<file path="config.mk">
export PLATFORM = ihp-sg13g2
export DESIGN_NAME = ysyx_22040237_idu_stage_flat
export DESIGN_NICKNAME = d
export VERILOG_FILES = /design/src/rtl/ysyx_22040237_idu_stage_if.sv /design/src/rtl/ysyx_22040237_idu_stage.sv /design/src/flat_wrapper.sv
export SDC_FILE = /design/constraint.sdc
export NUM_CORES = 1
export LEC_CHECK = 0
export BUFFER_PORTS_ARGS = -buffer_cell sg13g2_buf_2
export CAP_MARGIN = 20
export CORE_MARGIN = 22
export CORE_UTILIZATION = 35
export DETAILED_ROUTE_END_ITERATION = 6
export PLACE_DENSITY = 0.56
export SYNTH_ARGS = -nofsm -noshare
export SYNTH_HDL_FRONTEND = slang
export SYNTH_SLANG_ARGS = --single-unit
export TNS_END_PERCENT = 10
</file>
<file path="constraint.sdc">
create_clock -name clk -period 2.6 [get_ports clk]
set_clock_uncertainty 0.2 [all_clocks]
set_input_delay 0.52 -clock clk [delete_from_list [all_inputs] [get_ports clk]]
set_output_delay 0.52 -clock clk [all_outputs]
set_load 0.005 [all_outputs]
</file>
<file path="src/rtl/ysyx_22040237_idu_stage_if.sv">
// Fetch/execute handshake and register-file read bundle for the decode stage.
// slave is the decode-stage side, master the surrounding pipeline/regfile side.
interface ysyx_22040237_idu_stage_if #(
    parameter int unsigned XLEN = 64,
    parameter int unsigned PC_W = 32
);
    logic            in_valid;
    logic            in_ready;
    logic [PC_W-1:0] in_pc;
    logic [31:0]     in_inst;

    logic            rs1_r_en;
    logic            rs2_r_en;
    logic [4:0]      rs1_r_addr;
    logic [4:0]      rs2_r_addr;
    logic [XLEN-1:0] rs1_data;
    logic [XLEN-1:0] rs2_data;

    logic            flush;

    logic            out_valid;
    logic            out_ready;
    logic [7:0]      out_opcode;
    logic [XLEN-1:0] out_op1;
    logic [XLEN-1:0] out_op2;
    logic [PC_W-1:0] out_op1_jump;
    logic [PC_W-1:0] out_op2_jump;
    logic            out_jump;
    logic            out_branch;
    logic            out_ebreak;
    logic            out_illegal;
    logic            out_rd_w_en;
    logic [4:0]      out_rd_w_addr;

    modport slave (
        input  in_valid, in_pc, in_inst, rs1_data, rs2_data, flush, out_ready,
        output in_ready, rs1_r_en, rs2_r_en, rs1_r_addr, rs2_r_addr,
        output out_valid, out_opcode, out_op1, out_op2, out_op1_jump, out_op2_jump,
        output out_jump, out_branch, out_ebreak, out_illegal, out_rd_w_en, out_rd_w_addr
    );

    modport master (
        output in_valid, in_pc, in_inst, rs1_data, rs2_data, flush, out_ready,
        input  in_ready, rs1_r_en, rs2_r_en, rs1_r_addr, rs2_r_addr,
        input  out_valid, out_opcode, out_op1, out_op2, out_op1_jump, out_op2_jump,
        input  out_jump, out_branch, out_ebreak, out_illegal, out_rd_w_en, out_rd_w_addr
    );
endinterface

</file>
<file path="src/rtl/ysyx_22040237_idu_stage.sv">
// RV32I/RV64I-subset instruction decode stage: combinational decode of the fetched
// instruction into one registered output slot with a valid/ready handshake on both sides.
module ysyx_22040237_idu_stage #(
    parameter int unsigned XLEN = 64,
    parameter int unsigned PC_W = 32
) (
    input logic                       clk,
    input logic                       rst,
    ysyx_22040237_idu_stage_if.slave  bus
);
    localparam logic [6:0] OpImm  = 7'b0010011;
    localparam logic [6:0] OpReg  = 7'b0110011;
    localparam logic [6:0] OpLui  = 7'b0110111;
    localparam logic [6:0] OpAuip = 7'b0010111;
    localparam logic [6:0] OpJal  = 7'b1101111;
    localparam logic [6:0] OpJalr = 7'b1100111;
    localparam logic [6:0] OpBr   = 7'b1100011;
    localparam logic [6:0] OpSys  = 7'b1110011;

    typedef struct packed {
        logic [7:0]      opcode;
        logic [XLEN-1:0] op1;
        logic [XLEN-1:0] op2;
        logic [PC_W-1:0] op1_jump;
        logic [PC_W-1:0] op2_jump;
        logic            jump;
        logic            branch;
        logic            ebreak;
        logic            illegal;
        logic            rd_w_en;
        logic [4:0]      rd_w_addr;
    } dec_t;

    logic [31:0]       inst;
    logic [2:0]        funct3;
    logic [6:0]        funct7;
    logic [4:0]        rd;
    logic signed [11:0] imm_i12;
    logic signed [31:0] imm_u32;
    logic signed [12:0] imm_b13;
    logic signed [20:0] imm_j21;
    logic [XLEN-1:0]   imm_i;
    logic [XLEN-1:0]   imm_u;
    logic [PC_W-1:0]   imm_b;
    logic [PC_W-1:0]   imm_j;
    logic [XLEN-1:0]   shamt;
    logic              shamt_bad;
    logic [7:0]        alu_code;

    dec_t dec;
    dec_t out_q;
    logic out_valid_q;
    logic legal;
    logic writes_rd;
    logic rs1_en;
    logic rs2_en;
    logic in_ready;
    logic accept;

    assign inst    = bus.in_inst;
    assign funct3  = inst[14:12];
    assign funct7  = inst[31:25];
    assign rd      = inst[11:7];
    assign imm_i12 = inst[31:20];
    assign imm_u32 = {inst[31:12], 12'h000};
    assign imm_b13 = {inst[31], inst[7], inst[30:25], inst[11:8], 1'b0};
    assign imm_j21 = {inst[31], inst[19:12], inst[20], inst[30:21], 1'b0};
    assign imm_i   = XLEN'(imm_i12);
    assign imm_u   = XLEN'(imm_u32);
    assign imm_b   = PC_W'(imm_b13);
    assign imm_j   = PC_W'(imm_j21);

    // RV32 only has 5-bit shift amounts; a set inst[25] is then not a valid encoding.
    always_comb begin
        if (XLEN == 64) begin
            shamt     = XLEN'(inst[25:20]);
            shamt_bad = 1'b0;
        end else begin
            shamt     = XLEN'(inst[24:20]);
            shamt_bad = inst[25];
        end
    end

    always_comb begin
        case (funct3)
            3'b000:  alu_code = 8'h01;
            3'b001:  alu_code = 8'h03;
            3'b010:  alu_code = 8'h04;
            3'b011:  alu_code = 8'h05;
            3'b100:  alu_code = 8'h06;
            3'b101:  alu_code = 8'h07;
            3'b110:  alu_code = 8'h09;
            default: alu_code = 8'h0A;
        endcase
    end

    always_comb begin
        dec       = '0;
        legal     = 1'b1;
        writes_rd = 1'b0;
        rs1_en    = 1'b0;
        rs2_en    = 1'b0;
        case (inst[6:0])
            OpImm: begin
                rs1_en     = 1'b1;
                writes_rd  = 1'b1;
                dec.op1    = bus.rs1_data;
                dec.op2    = imm_i;
                dec.opcode = alu_code;
                if (funct3 == 3'b001) begin
                    dec.op2 = shamt;
                    legal   = (inst[31:26] == 6'b0) && !shamt_bad;
                end else if (funct3 == 3'b101) begin
                    dec.op2    = shamt;
                    dec.opcode = inst[30] ? 8'h08 : 8'h07;
                    legal      = ({inst[31], inst[29:26]} == 5'b0) && !shamt_bad;
                end
            end
            OpReg: begin
                rs1_en    = 1'b1;
                rs2_en    = 1'b1;
                writes_rd = 1'b1;
                dec.op1   = bus.rs1_data;
                dec.op2   = bus.rs2_data;
                if (funct7 == 7'h00) begin
                    dec.opcode = alu_code;
                end else if (funct7 == 7'h20 && funct3 == 3'b000) begin
                    dec.opcode = 8'h02;
                end else if (funct7 == 7'h20 && funct3 == 3'b101) begin
                    dec.opcode = 8'h08;
                end else begin
                    legal = 1'b0;
                end
            end
            OpLui, OpAuip: begin
                writes_rd  = 1'b1;
                dec.opcode = 8'h01;
                dec.op1    = inst[5] ? '0 : XLEN'(bus.in_pc);
                dec.op2    = imm_u;
            end
            OpJal, OpJalr: begin
                legal        = inst[3] || (funct3 == 3'b000);
                rs1_en       = !inst[3];
                writes_rd    = 1'b1;
                dec.opcode   = 8'h01;
                dec.op1      = XLEN'(bus.in_pc);
                dec.op2      = XLEN'(4);
                dec.op1_jump = inst[3] ? bus.in_pc : bus.rs1_data[PC_W-1:0];
                dec.op2_jump = inst[3] ? imm_j : imm_i[PC_W-1:0];
                dec.jump     = 1'b1;
            end
            OpBr: begin
                legal        = (funct3[2:1] != 2'b01);
                rs1_en       = 1'b1;
                rs2_en       = 1'b1;
                dec.opcode   = {5'b00100, funct3};
                dec.op1      = bus.rs1_data;
                dec.op2      = bus.rs2_data;
                dec.op1_jump = bus.in_pc;
                dec.op2_jump = imm_b;
                dec.branch   = 1'b1;
            end
            OpSys: begin
                dec.ebreak = (inst == 32'h0010_0073);
                legal      = dec.ebreak;
            end
            default: legal = 1'b0;
        endcase

        if (!legal) begin
            dec         = '0;
            dec.illegal = 1'b1;
            writes_rd   = 1'b0;
            rs1_en      = 1'b0;
            rs2_en      = 1'b0;
        end
        dec.rd_w_en   = writes_rd && (rd != 5'd0);
        dec.rd_w_addr = dec.rd_w_en ? rd : 5'd0;
    end

    assign bus.rs1_r_en   = rs1_en;
    assign bus.rs2_r_en   = rs2_en;
    assign bus.rs1_r_addr = rs1_en ? inst[19:15] : 5'd0;
    assign bus.rs2_r_addr = rs2_en ? inst[24:20] : 5'd0;

    assign in_ready     = !rst && !bus.flush && (!out_valid_q || bus.out_ready);
    assign accept       = bus.in_valid && in_ready;
    assign bus.in_ready = in_ready;

    always_ff @(posedge clk) begin
        if (rst) begin
            out_valid_q <= 1'b0;
            out_q       <= '0;
        end else if (bus.flush) begin
            out_valid_q <= 1'b0;
        end else if (accept) begin
            out_valid_q <= 1'b1;
            out_q       <= dec;
        end else if (bus.out_ready) begin
            out_valid_q <= 1'b0;
        end
    end

    assign bus.out_valid     = out_valid_q;
    assign bus.out_opcode    = out_q.opcode;
    assign bus.out_op1       = out_q.op1;
    assign bus.out_op2       = out_q.op2;
    assign bus.out_op1_jump  = out_q.op1_jump;
    assign bus.out_op2_jump  = out_q.op2_jump;
    assign bus.out_jump      = out_q.jump;
    assign bus.out_branch    = out_q.branch;
    assign bus.out_ebreak    = out_q.ebreak;
    assign bus.out_illegal   = out_q.illegal;
    assign bus.out_rd_w_en   = out_q.rd_w_en;
    assign bus.out_rd_w_addr = out_q.rd_w_addr;
endmodule

</file>
<file path="src/flat_wrapper.sv">
// flat-port wrapper written by rule: the top's interface ports become plain ports
module ysyx_22040237_idu_stage_flat 
#(
    parameter int unsigned XLEN = 64,
    parameter int unsigned PC_W = 32
)
  (clk, rst, bus_in_valid, bus_in_pc, bus_in_inst, bus_rs1_data, bus_rs2_data, bus_flush, bus_out_ready, bus_in_ready, bus_rs1_r_en, bus_rs2_r_en, bus_rs1_r_addr, bus_rs2_r_addr, bus_out_valid, bus_out_opcode, bus_out_op1, bus_out_op2, bus_out_op1_jump, bus_out_op2_jump, bus_out_jump, bus_out_branch, bus_out_ebreak, bus_out_illegal, bus_out_rd_w_en, bus_out_rd_w_addr);
  ysyx_22040237_idu_stage_if #(.XLEN(XLEN), .PC_W(PC_W)) bus_i ();
  input logic clk;
  input logic rst;
  input wire logic [$bits(bus_i.in_valid)-1:0] bus_in_valid;
  input wire logic [$bits(bus_i.in_pc)-1:0] bus_in_pc;
  input wire logic [$bits(bus_i.in_inst)-1:0] bus_in_inst;
  input wire logic [$bits(bus_i.rs1_data)-1:0] bus_rs1_data;
  input wire logic [$bits(bus_i.rs2_data)-1:0] bus_rs2_data;
  input wire logic [$bits(bus_i.flush)-1:0] bus_flush;
  input wire logic [$bits(bus_i.out_ready)-1:0] bus_out_ready;
  output wire logic [$bits(bus_i.in_ready)-1:0] bus_in_ready;
  output wire logic [$bits(bus_i.rs1_r_en)-1:0] bus_rs1_r_en;
  output wire logic [$bits(bus_i.rs2_r_en)-1:0] bus_rs2_r_en;
  output wire logic [$bits(bus_i.rs1_r_addr)-1:0] bus_rs1_r_addr;
  output wire logic [$bits(bus_i.rs2_r_addr)-1:0] bus_rs2_r_addr;
  output wire logic [$bits(bus_i.out_valid)-1:0] bus_out_valid;
  output wire logic [$bits(bus_i.out_opcode)-1:0] bus_out_opcode;
  output wire logic [$bits(bus_i.out_op1)-1:0] bus_out_op1;
  output wire logic [$bits(bus_i.out_op2)-1:0] bus_out_op2;
  output wire logic [$bits(bus_i.out_op1_jump)-1:0] bus_out_op1_jump;
  output wire logic [$bits(bus_i.out_op2_jump)-1:0] bus_out_op2_jump;
  output wire logic [$bits(bus_i.out_jump)-1:0] bus_out_jump;
  output wire logic [$bits(bus_i.out_branch)-1:0] bus_out_branch;
  output wire logic [$bits(bus_i.out_ebreak)-1:0] bus_out_ebreak;
  output wire logic [$bits(bus_i.out_illegal)-1:0] bus_out_illegal;
  output wire logic [$bits(bus_i.out_rd_w_en)-1:0] bus_out_rd_w_en;
  output wire logic [$bits(bus_i.out_rd_w_addr)-1:0] bus_out_rd_w_addr;
  assign bus_i.in_valid = bus_in_valid;
  assign bus_i.in_pc = bus_in_pc;
  assign bus_i.in_inst = bus_in_inst;
  assign bus_i.rs1_data = bus_rs1_data;
  assign bus_i.rs2_data = bus_rs2_data;
  assign bus_i.flush = bus_flush;
  assign bus_i.out_ready = bus_out_ready;
  assign bus_in_ready = bus_i.in_ready;
  assign bus_rs1_r_en = bus_i.rs1_r_en;
  assign bus_rs2_r_en = bus_i.rs2_r_en;
  assign bus_rs1_r_addr = bus_i.rs1_r_addr;
  assign bus_rs2_r_addr = bus_i.rs2_r_addr;
  assign bus_out_valid = bus_i.out_valid;
  assign bus_out_opcode = bus_i.out_opcode;
  assign bus_out_op1 = bus_i.out_op1;
  assign bus_out_op2 = bus_i.out_op2;
  assign bus_out_op1_jump = bus_i.out_op1_jump;
  assign bus_out_op2_jump = bus_i.out_op2_jump;
  assign bus_out_jump = bus_i.out_jump;
  assign bus_out_branch = bus_i.out_branch;
  assign bus_out_ebreak = bus_i.out_ebreak;
  assign bus_out_illegal = bus_i.out_illegal;
  assign bus_out_rd_w_en = bus_i.out_rd_w_en;
  assign bus_out_rd_w_addr = bus_i.out_rd_w_addr;
  ysyx_22040237_idu_stage #(.XLEN(XLEN), .PC_W(PC_W)) u_core (.clk(clk), .rst(rst), .bus(bus_i));
endmodule
</file>
[Yosys cells after proc, flatten, opt, wreduce, memory -nomap -nowiden]
Index checks and enable logic that the tools add are counted.
Operators by class
  bitwise operators: 1
  equality and inequality tests: 17
  reductions and logical operators: 25
  multiplexer cells: 35
Operators with widths (count)
  $pmux 136 s5: 1
  $mux 210: 1
  $mux 64: 2
  $pmux 64 s2: 1
  $mux 32: 2
  $eq 32x21->1 const B: 1
  $mux 8: 4
  $eq 7x7->1 const B: 4
  $pmux 4 s7: 1
  $eq 7x6->1 const B: 3
  $mux 20: 1
  $mux 1: 15
  $mux 5: 3
  $eq 7x5->1 const B: 2
  $eq 3x3->1 const B: 3
  $mux 4: 2
  $reduce_or 2->1: 4
  $logic_not 7->1: 1
  $eq 3x2->1 const B: 2
  $logic_and 1x1->1: 6
  $logic_not 6->1: 1
  $pmux 1 s6: 1
  $reduce_or 6->1: 1
  $logic_not 5->1: 1
  11 further kinds: 15
Word-level totals
  logic and storage cells: 90
  register bits after elaboration: 211
  output and inout bits: 224
  input port bits: 197

[Depth between registers and ports, before layout]
Gate-level depths: netlist of the first run.
  word-level depth: 9
  mapped depth: 12
  mapped depth without buffers: 6

[Worst setup path after synthesis of the first run]
OpenSTA, ideal clock, no wires.
  kind: input to output
  from: input bus_in_inst[31]
  to: output bus_rs2_r_addr[0]
  stages: 10
  arrival time: 1.591 ns
  path buffers: 4
  data required time: 1.880 ns
  slack: 0.289 ns
  cells stage by stage: buf_4 > or4_1 > nor3_2 > nand4_1 > a21oi_1 > buf_8 > o21ai_1 > buf_8 > buf_8 > nor2_1
Between the ends
  cells in the longest elaborated chain, start to end: 8
  elaborated cells between the ends (all ways): 15
  those cells by class: eq/ne (2); mux (8); reduce/logical (5)
RTL lines
  start, declared: RTL line flat_wrapper.sv:13  | input wire logic [$bits(bus_i.in_inst)-1:0] bus_in_inst;
  $eq 7x6->1: RTL line ysyx_22040237_idu_stage.sv:127, ysyx_22040237_idu_stage.sv:129
  $logic_and 1x1->1: RTL line ysyx_22040237_idu_stage.sv:129  | end else if (funct7 == 7'h20 && funct3 == 3'b101) begin
  $mux 1: RTL line ysyx_22040237_idu_stage.sv:129
  $mux 1: RTL line ysyx_22040237_idu_stage.sv:127  | end else if (funct7 == 7'h20 && funct3 == 3'b000) begin
  $mux 1: RTL line ysyx_22040237_idu_stage.sv:125  | if (funct7 == 7'h00) begin
  $pmux 1 s6 (*): RTL line ysyx_22040237_idu_stage.sv:103  | case (inst[6:0])
  $mux 1 (*): RTL line ysyx_22040237_idu_stage.sv:170  | if (!legal) begin
  $mux 5 (*): RTL line ysyx_22040237_idu_stage.sv:184  | assign bus.rs2_r_addr = rs2_en ? inst[24:20] : 5'd0;
  end, declared: RTL line flat_wrapper.sv:22  | output wire logic [$bits(bus_i.rs2_r_addr)-1:0] bus_rs2_r_addr;
Every way passes the cells marked *; elsewhere a longest branch is shown, timed or not.

[Worst setup path in the final report of the first run]
  from: input bus_in_inst[3]
  to: output bus_rs2_r_addr[4]
Between the ends
  cells in the longest elaborated chain, start to end: 5
  elaborated cells between the ends (all ways): 17
  those cells by class: eq/ne (9); mux (4); reduce/logical (4)
RTL lines (RTL line)
  $eq 7x7->1 (tied with other cells): ysyx_22040237_idu_stage.sv:103
  $reduce_or 2->1 (on tied branches)
  $pmux 1 s6 or $mux 1 (tied branches): ysyx_22040237_idu_stage.sv:103
  $mux 1 (*): ysyx_22040237_idu_stage.sv:170
  $mux 5 (*): ysyx_22040237_idu_stage.sv:184
Marked as above.

==> run_results.csv, run 1 <==
group,metric,value,unit
finish,syn2layout_area_growth,33.1,%
floorplan,die_y,289,µm
grt,grt_pass1_vias,13000,
grt,grt_antenna_before_repair,0,
clock_tree,cts.path.max_buffers,3,
synthesis,ys_top_cells_by_area,"dfrbpq_1 (46%), a21oi_1 (12%), o21ai_1 (11%), nand2_1 (6.3%), buf_1 (4.0%)",
critical_path,arrival,1.88,ns
critical_path,reg2regPathDepth,8,
clock_tree,clockRootBuffer,"buf_8",
outcome,status,"complete, but fails checks",
synthesis,yosys.area.top_type,"dfrbpq_1",
floorplan,initial_core_util,35.6,%
finish,regArea,0.00960,mm²
outcome,violations,"max-fanout violations",
synthesis,syn_area_per_cell,14.7,µm²
sta,finalHoldViolCount,0,
finish,fillCellCount,3712,
routing,vias,12500,
routing,drt_iter0_markers,701,
routing,wl_per_cell,32.1,µm
routing,routed_wl,69900,µm
placement,placed_cells,2114,
routing,drc,0,
clock_tree,cts_sinks,196,
floorplan,ios,421,
pwr,vdd_drop_max,3.91,mV
sta,max-slew-margin-rel,85.0,%
critical_path,start_kind,"primary input",
synthesis,synth_most_common_cell,"a21oi_1",
grt,grt_max_degree,17,
sta,finalCritPeriodShare,100,%
placement,gp_congestion,0.633,
finish,layout-drive-gt1-share,24.9,%
clock_tree,path_clk_slew,0.03,ns
sta,drv_fanout,1,
finish,final_cells,2173,
synthesis,synthCells,1428,
critical_path,cp-end-kind,"output pin",
placement,io_buffers,417,
sta,fin_crit,2.60,ns
critical_path,cp_max_fo,8,
floorplan,rows,64,
clock_tree,h-tree-depth,5,
grt,grt_overflow,0,
synthesis,synth_common_cells,"a21oi_1 (283), o21ai_1 (256), dfrbpq_1 (196), nand2_1 (184), buf_1 (117)",
sta,slew_violations,0,
floorplan,nWellTaps,0,
synthesis,synthFlopType,"dfrbpq_1",
grt,grt_pass1_wl,101000,µm
sta,hold_ws,0.0927,ns
critical_path,crit_type,"in2out",
critical_path,required,1.88,ns
floorplan,chipWidth,289,µm
critical_path,crit_chain,"buf_2 -> nand3b_1 -> buf_1 -> nor4_1 -> o21ai_1 -> buf_4 -> nor2_1 -> buf_2",
placement,dp_hpwl,58800,µm
floorplan,core,0.0592,mm²
sta,fin_ws,0.000377,ns
sta,setup_violations,0,
clock_tree,clk_latency,0.38,ns
routing,ant_nets,0,
finish,multi_input_area,0.00927,mm²
synthesis,netlist_area,0.0211,mm²
clock_tree,cts_tree,"done",
floorplan,die_area,0.0837,mm²
pwr,power_leakage,2070,nW
synthesis,synth_warnings,1,
pwr,power_density,263,mW/mm²
hold_path,hold_path_class,"reg2reg",
synthesis,ys_ff_latch,196,
routing,routed_via_density,5.76,
clock_tree,ctsHoldBuffers,0,
routing,drt-pass1-iter-count,5,
clock_tree,cts_buffers,49,
grt,gr-usage-all-layers,10.7,%
synthesis,seq_area_frac_synth,45.6,%
job,maxCapViolations,0,
finish,num_antenna_cells,0,
hold_path,min_path_cells,2,
finish,nets,2368,
critical_path,cp_common_cell,"buf_2",
synthesis,synth_top_area_share,45.6,%
critical_path,max_stage_delay,0.34,ns
critical_path,crit_slowest_cell,"nor4_1",
sta,timing.fmax,385,MHz
placement,place_ws,0.0655,ns
pwr,finalPower,7.38,mW
sta,tightest_slew,0.377,ns
synthesis,ys_types,36,
==> worst max-delay path: cells and delay by family <==
family / cells / cell delay (ns)
and+or+nand+nor: 3 / 0.67
buffers and inverters: 4 / 0.51
AOI/OAI and AO/OA: 1 / 0.17
==> worst paths after layout <==
kind | startpoint | slack [ns] | end
max | bus_in_inst[3] | 0.0004 | bus_rs2_r_addr[4]
min | u_core.bus.out_op2_jump[0] | 0.09 | u_core.bus.out_op2_jump[0]
max reg2reg | u_core.bus.out_valid | 0.92 | u_core.bus.out_op1[34]
min reg2reg | u_core.bus.out_op2_jump[0] | 0.09 | u_core.bus.out_op2_jump[0]
==> cell families after synthesis <==
logic type      count (synthesis)  share of synthesized area [%]
other cells                     2                         0.0689
simple gates                  365                           15.2
buf+inv                       234                           10.3
compound gates                626                           28.5
xor+xnor                        3                          0.207
flops                         196                           45.6
mux                             2                          0.172
==> what timing repair did <==
item | in CTS | in global routing
setup buffers | 0 | 6
endpoints found under the setup margin | 0 | 4
endpoints found under the hold margin | 0 | 0
resized for setup | 0 | 1
==> per-layer routing <==
layer	vias to the layer above	GRT usage, %	wire length, µm
Metal2	5813	24.2	33600
Metal5	-	0	60
Metal4	9	0.0461	1740
Metal3	291	19.0	34500
Metal1	6402	-	-
==> power by group <==
part | internal, mW | total, mW | switching [mW]
Clock | 1.83 | 2.81 | 0.979
Sequential | 4.12 | 4.13 | 0.0103
Combinational | 0.161 | 0.440 | 0.279
Total | 6.11 | 7.38 | 1.27
==> cells in the final DEF, fill, tap and decap left out, types with 39 or more instances in the layout <==
master | Yosys | final
a22oi_1 | 39 | 39
and3_1 | 43 | 43
o21ai_1 | 256 | 256
buf_1 | 117 | 225
nand2_1 | 184 | 184
nor2_1 | 41 | 41
inv_1 | 55 | 59
dfrbpq_1 | 196 | 196
buf_8 | 21 | 43
tiehi | 1 | 196
a21oi_1 | 283 | 282
nand3_1 | 45 | 45
buf_2 | 29 | 432
==> state kept, by name, summed over array words and instances (netlist names), 5 cells and up <==
name,flops
u_core.bus.out_op1,64
u_core.bus.out_op1_jump,32
u_core.bus.out_op2,64
u_core.bus.out_op2_jump,21
u_core.bus.out_opcode,5
u_core.bus.out_rd_w_addr,5
==> stage by stage <==
step,util (%),TNS (ns),area (µm²)
floorplan,-,0,22500
global placement,44.7,0,26500
detailed placement,44.7,0,26500
CTS,47.2,0,28000
global route,47.3,-0.0422,28000
finish,47.3,0,28000
==> final cells by class <==
type / count / share of cell area [%]
clock inverter: 4 / 0.0777
clock buffer: 49 / 5.37
tie: 199 / 5.15
timing repair buffer: 674 / 21.0
multi-input combinational: 996 / 33.1
inverter: 55 / 1.07
sequential: 196 / 34.3
(Power assumes the default switching activity.)
==> inputs of run 2 (changes only) <==
- CTS_BUF_LIST: default -> sg13g2_buf_4 sg13g2_buf_8
- MAX_ROUTING_LAYER: default -> Metal4
==> run 2 against run 1 <==
Compared with the run above: the flow still finishes with violations (max-fanout violations); combinational power barely moved; global-route usage is 4.1 points higher; die area is the same; routed wire length increased by 0.14%; critical path depth is 1 higher; core utilization fell by 0.59 points; cell count unchanged; fmax rose by 1.2%; flip-flop and latch count stayed put; register-to-register slack about the same; cell area down 1.2%; critical path type unchanged; critical endpoint unchanged.
==> run_results.csv, run 2 (same netlist as run 1, synthesis figures left out) <==
group,metric,value,unit
job,maxCapViolations,0,
floorplan,core,0.0592,mm²
finish,layout-drive-gt1-share,24.9,%
floorplan,rows,64,
clock_tree,clk_latency,0.32,ns
clock_tree,cts_buffers,49,
finish,regArea,0.00960,mm²
routing,wl_per_cell,32.2,µm
finish,nets,2368,
hold_path,hold_path_class,"reg2reg",
sta,finalHoldViolCount,0,
placement,gp_congestion,0.798,
floorplan,nWellTaps,0,
sta,slew_violations,0,
routing,routed_wl,70000,µm
finish,final_core_util,46.7,%
critical_path,required,1.88,ns
outcome,status,"complete, but fails checks",
clock_tree,clockRootBuffer,"buf_8",
sta,setup_tns,0,ns
critical_path,start_kind,"primary input",
floorplan,die_y,289,µm
sta,fin_crit,2.57,ns
routing,vias,12500,
sta,tightest_slew,0.336,ns
sta,setup_violations,0,
sta,timing.fmax,389,MHz
grt,grt_pass1_vias,13100,
finish,num_antenna_cells,0,
clock_tree,cts_sinks,196,
grt,grt_antenna_before_repair,0,
finish,final_common_cell,"buf_2",
finish,multi_input_area,0.00927,mm²
finish,finalInstanceArea,0.0277,mm²
placement,dp_hpwl,58800,µm
clock_tree,h-tree-depth,5,
floorplan,die_area,0.0837,mm²
clock_tree,path_clk_slew,0.03,ns
grt,grt_overflow,0,
routing,routed_via_density,5.77,
placement,io_buffers,417,
sta,drv_fanout,1,
placement,dpl_cell_area,0.0265,mm²
routing,drc,0,
outcome,violations,"max-fanout violations",
pwr,power_leakage,2080,nW
finish,final_cells,2173,
grt,gr-usage-all-layers,14.8,%
routing,drt_iter0_markers,686,
floorplan,ios,421,
critical_path,arrival,1.85,ns
pwr,vdd_drop_max,3.90,mV
clock_tree,cts.path.max_buffers,3,
routing,drt-pass1-iter-count,5,
critical_path,cp-end-kind,"output pin",
grt,grtUsagemetal2,24.1,%
finish,syn2layout_area_growth,31.5,%
routing,ant_nets,0,
grt,metal4_usage,0.251,%
pwr,power_density,248,mW/mm²
placement,placed_cells,2114,
grt,top_usage_layer,"Metal2",
grt,use_metal3,18.9,%
sta,hold_ws,0.0953,ns
grt,grt_max_degree,17,
finish,fillCellCount,3743,
grt,grt_pass1_wl,101000,µm
sta,finalCritPeriodShare,98.8,%
sta,max-slew-margin-rel,86.6,%
finish,final_cell_mix,"buf_2 (432), a21oi_1 (282), o21ai_1 (256)",
floorplan,chipWidth,289,µm
clock_tree,cts_tree,"done",
critical_path,cp_max_fo,8,
critical_path,crit_type,"in2out",
floorplan,initial_core_util,35.6,%
==> run 2: cell count changes in the layout (fill, tap and decap cells not counted) <==
cell    previous run  this run
buf_16            16         0
buf_8             43        59
==> run 2: area by class of cell <==
cell class | instances | area share [%]
flip-flops and latches | 196 | 34.7
multi-input cells | 996 | 33.5
tie cells | 199 | 5.22
clock buffers | 49 | 4.18
repair buffers | 674 | 21.3
clock inverters | 4 | 0.0787
inverters | 55 | 1.08
==> run 2: worst paths after layout <==
path	slack, ns	to	start	cells after the start
max	0.03	bus_rs2_r_addr[4]	bus_in_inst[27]	9
max reg2reg	0.91	u_core.bus.out_op1[34]	u_core.bus.out_valid	8
min	0.1	u_core.bus.out_op2_jump[4]	u_core.bus.out_op2_jump[4]	2
min reg2reg	0.1	u_core.bus.out_op2_jump[4]	u_core.bus.out_op2_jump[4]	2
==> run 2: power by group <==
| group | switching [mW] | total [mW] | internal, mW |
|---|---|---|---|
| combinational | 0.279 | 0.440 | 0.161 |
| sequential | 0.0104 | 4.13 | 4.12 |
| clock | 0.909 | 2.30 | 1.39 |
==> run 2: worst max-delay path, stage by stage <==
cell and delay (ns):
buf_2 0.08, or4_1 0.28, nor3_2 0.19, nand4_1 0.19, a21oi_2 0.11, o21ai_1 0.11
buf_4 0.14, nor2_1 0.12, buf_2 0.12
==> run 2: through the flow <==
step / power [mW] / worst slack, ns
after floorplan: 4.36 / 0.289
after global placement: 4.59 / 0.0854
after detailed placement: 4.59 / 0.0655
after CTS: 6.89 / 0.0598
after global routing: 7.06 / -0.0131
final: 6.87 / 0.0322
==> run 2: what timing repair did <==
action | 4_1_cts | 5_1_grt
gates resized for setup | 0 | 1
endpoints found under the setup margin | 0 | 4
setup buffers | 0 | 6
hold buffers | 0 | 0
==> run 2: layer usage <==
layer / vias to the layer above / wire length [µm] / part of all wire [%]
Metal5: - / 0 / 0
Metal4: 0 / 1790 / 2.6
Metal3: 288 / 34700 / 50
Metal1: 6404 / - / -
Metal2: 5846 / 33500 / 48
==> inputs of run 3 (changes only) <==
- clock period: 2.6 -> 2.89 ns (I/O delays scaled with it)
==> run 3 against run 2 <==
Compared with the run above: the run still ends with max-fanout violations unresolved; largest cell class unchanged; combinational power is 12% lower; count of clock-buffer cells in the layout unchanged; global-route usage decreased by 0.066 points; first-iteration DRC count fell by 5.1%; sequential share of layout area up 0.42 points; cell count fell by 1.0%; via count about the same; critical path type unchanged; clock power is 10% lower; register-to-register slack improved by 0.07 ns; critical path depth is the same; core utilization is 0.56 points lower.
==> run_results.csv, run 3 (same netlist as run 1, synthesis figures left out) <==
group,metric,value,unit
finish,layout-drive-gt1-share,24.5,%
sta,fin_crit,2.73,ns
clock_tree,cts_resized,0,
sta,max-slew-margin-rel,78.3,%
floorplan,ios,421,
routing,drt-pass1-iter-count,4,
routing,drt_iter0_markers,651,
floorplan,core,0.0592,mm²
pwr,power_leakage,2090,nW
clock_tree,clk_latency,0.32,ns
clock_tree,cts_buffers,49,
clock_tree,cts.path.max_buffers,3,
sta,finalHoldViolCount,0,
finish,final_cell_mix,"buf_2 (429), a21oi_1 (283), o21ai_1 (256)",
hold_path,hold_path_class,"reg2reg",
sta,setup_violations,0,
grt,grt_pass1_vias,13100,
finish,num_antenna_cells,0,
critical_path,start_kind,"primary input",
pwr,vdd_drop_max,4.43,mV
placement,dp_hpwl,58000,µm
grt,gr-usage-all-layers,14.7,%
grt,grt_max_degree,17,
placement,io_buffers,417,
outcome,status,"complete, but fails checks",
placement,gp_congestion,0.792,
clock_tree,h-tree-depth,5,
hold_path,min_path_cells,2,
routing,drc,0,
routing,routed_via_density,5.83,
critical_path,rr_endpoint,"u_core.bus.out_op1[60]",
critical_path,required,2.11,ns
finish,syn2layout_area_growth,29.9,%
sta,rsz0062_at_grt,"no",
critical_path,reg2reg_from,"u_core.bus.out_valid",
routing,ant_nets,0,
floorplan,die_area,0.0837,mm²
critical_path,crit_type,"in2out",
clock_tree,clockRootBuffer,"buf_8",
pwr,finalPower,6.16,mW
critical_path,cp-end-kind,"output pin",
floorplan,die_y,289,µm
clock_tree,path_clk_slew,0.03,ns
floorplan,chipWidth,289,µm
critical_path,cp_max_fo,8,
critical_path,reg2regPathDepth,9,
floorplan,rows,64,
sta,slew_violations,0,
routing,vias,12500,
floorplan,nWellTaps,0,
sta,timing.fmax,366,MHz
hold_path,hp-start,"u_core.bus.out_op1[47]",
clock_tree,cts_sinks,196,
finish,nets,2346,
routing,routed_wl,69200,µm
sta,finalCritPeriodShare,94.5,%
grt,grt_overflow,0,
sta,setup_tns,0,ns
clock_tree,cts_tree,"done",
outcome,violations,"max-fanout violations",
clock_tree,cts_setup_buffers,0,
critical_path,arrival,1.95,ns
sta,drv_fanout,1,
hold_path,hold_end,"u_core.bus.out_op1[47]",
job,maxCapViolations,0,
clock_tree,ctsHoldBuffers,0,
grt,grt_antenna_before_repair,0,
pwr,power_density,225,mW/mm²
finish,final_common_cell,"buf_2",
sta,tightest_slew,0.545,ns
routing,wl_per_cell,32.2,µm
grt,grt_pass1_wl,100000,µm
floorplan,initial_core_util,35.6,%
critical_path,rrSetupSlack,0.98,ns
[run 3: changes by cell type in the layout (fill, tap and decap cells not counted)]
cell	delta
buf_8	-9
buf_1	-8
buf_2	-3
buf_4	-2
a21oi_1	+1
a21oi_2	-1
[run 3: worst max path at each step]
stage | from | to | slack (ns) | cells past startpoint
after floorplan | bus_in_inst[31] | bus_rs2_r_addr[0] | 0.46 | 10
after global placement | bus_in_inst[26] | u_core.bus.out_op1[14] | 0.21 | 11
after detailed placement | bus_in_inst[26] | u_core.bus.out_op1[9] | 0.12 | 11
after CTS | bus_in_inst[3] | bus_rs2_r_en | 0.18 | 11
after global routing | bus_in_inst[3] | bus_rs2_r_en | 0.06 | 11
final | bus_in_inst[26] | bus_rs2_r_addr[4] | 0.16 | 9
[run 3: layer usage]
layer	up-vias	GRT usage (%)	routed length, µm
Metal2	5916	24.0	32800
Metal1	6341	-	-
Metal3	274	19.0	34700
Metal4	0	0.0718	1640
Metal5	-	-	0
[run 3: area by class of cell]
cell class,count,area (µm²)
clock inverter,4,21.8
fill,3760,31900
clock buffer,49,1160
timing repair buffer,652,5560
tie,199,1440
multi-input combinational,996,9260
sequential,196,9600
inverter,55,299
[run 3: worst max-delay path, stage by stage]
cell and delay, ns:
buf_2 0.08, or4_1 0.29, nor3_2 0.17, nand4_1 0.16, a21oi_1 0.17, o21ai_1 0.11, buf_4 0.13, nor2_1 0.13
buf_2 0.13
[run 3: power by group]
group	switching, mW	internal (mW)
registers	0.00893	3.70
clock network	0.811	1.25
logic	0.249	0.139
[run 3: stage by stage]
stage,cells,area [µm²],hold WS [ns],utilization (%),setup WS [ns]
2_1_floorplan,1625,22500,0.0739,-,0.463
3_3_place_gp,2098,26200,0.0843,44.2,0.215
3_5_place_dp,2098,26200,0.0884,44.2,0.120
4_1_cts,2151,27400,0.0972,46.2,0.183
5_1_grt,2151,27400,0.113,46.2,0.0554
6_report,2151,27400,0.0946,46.2,0.160
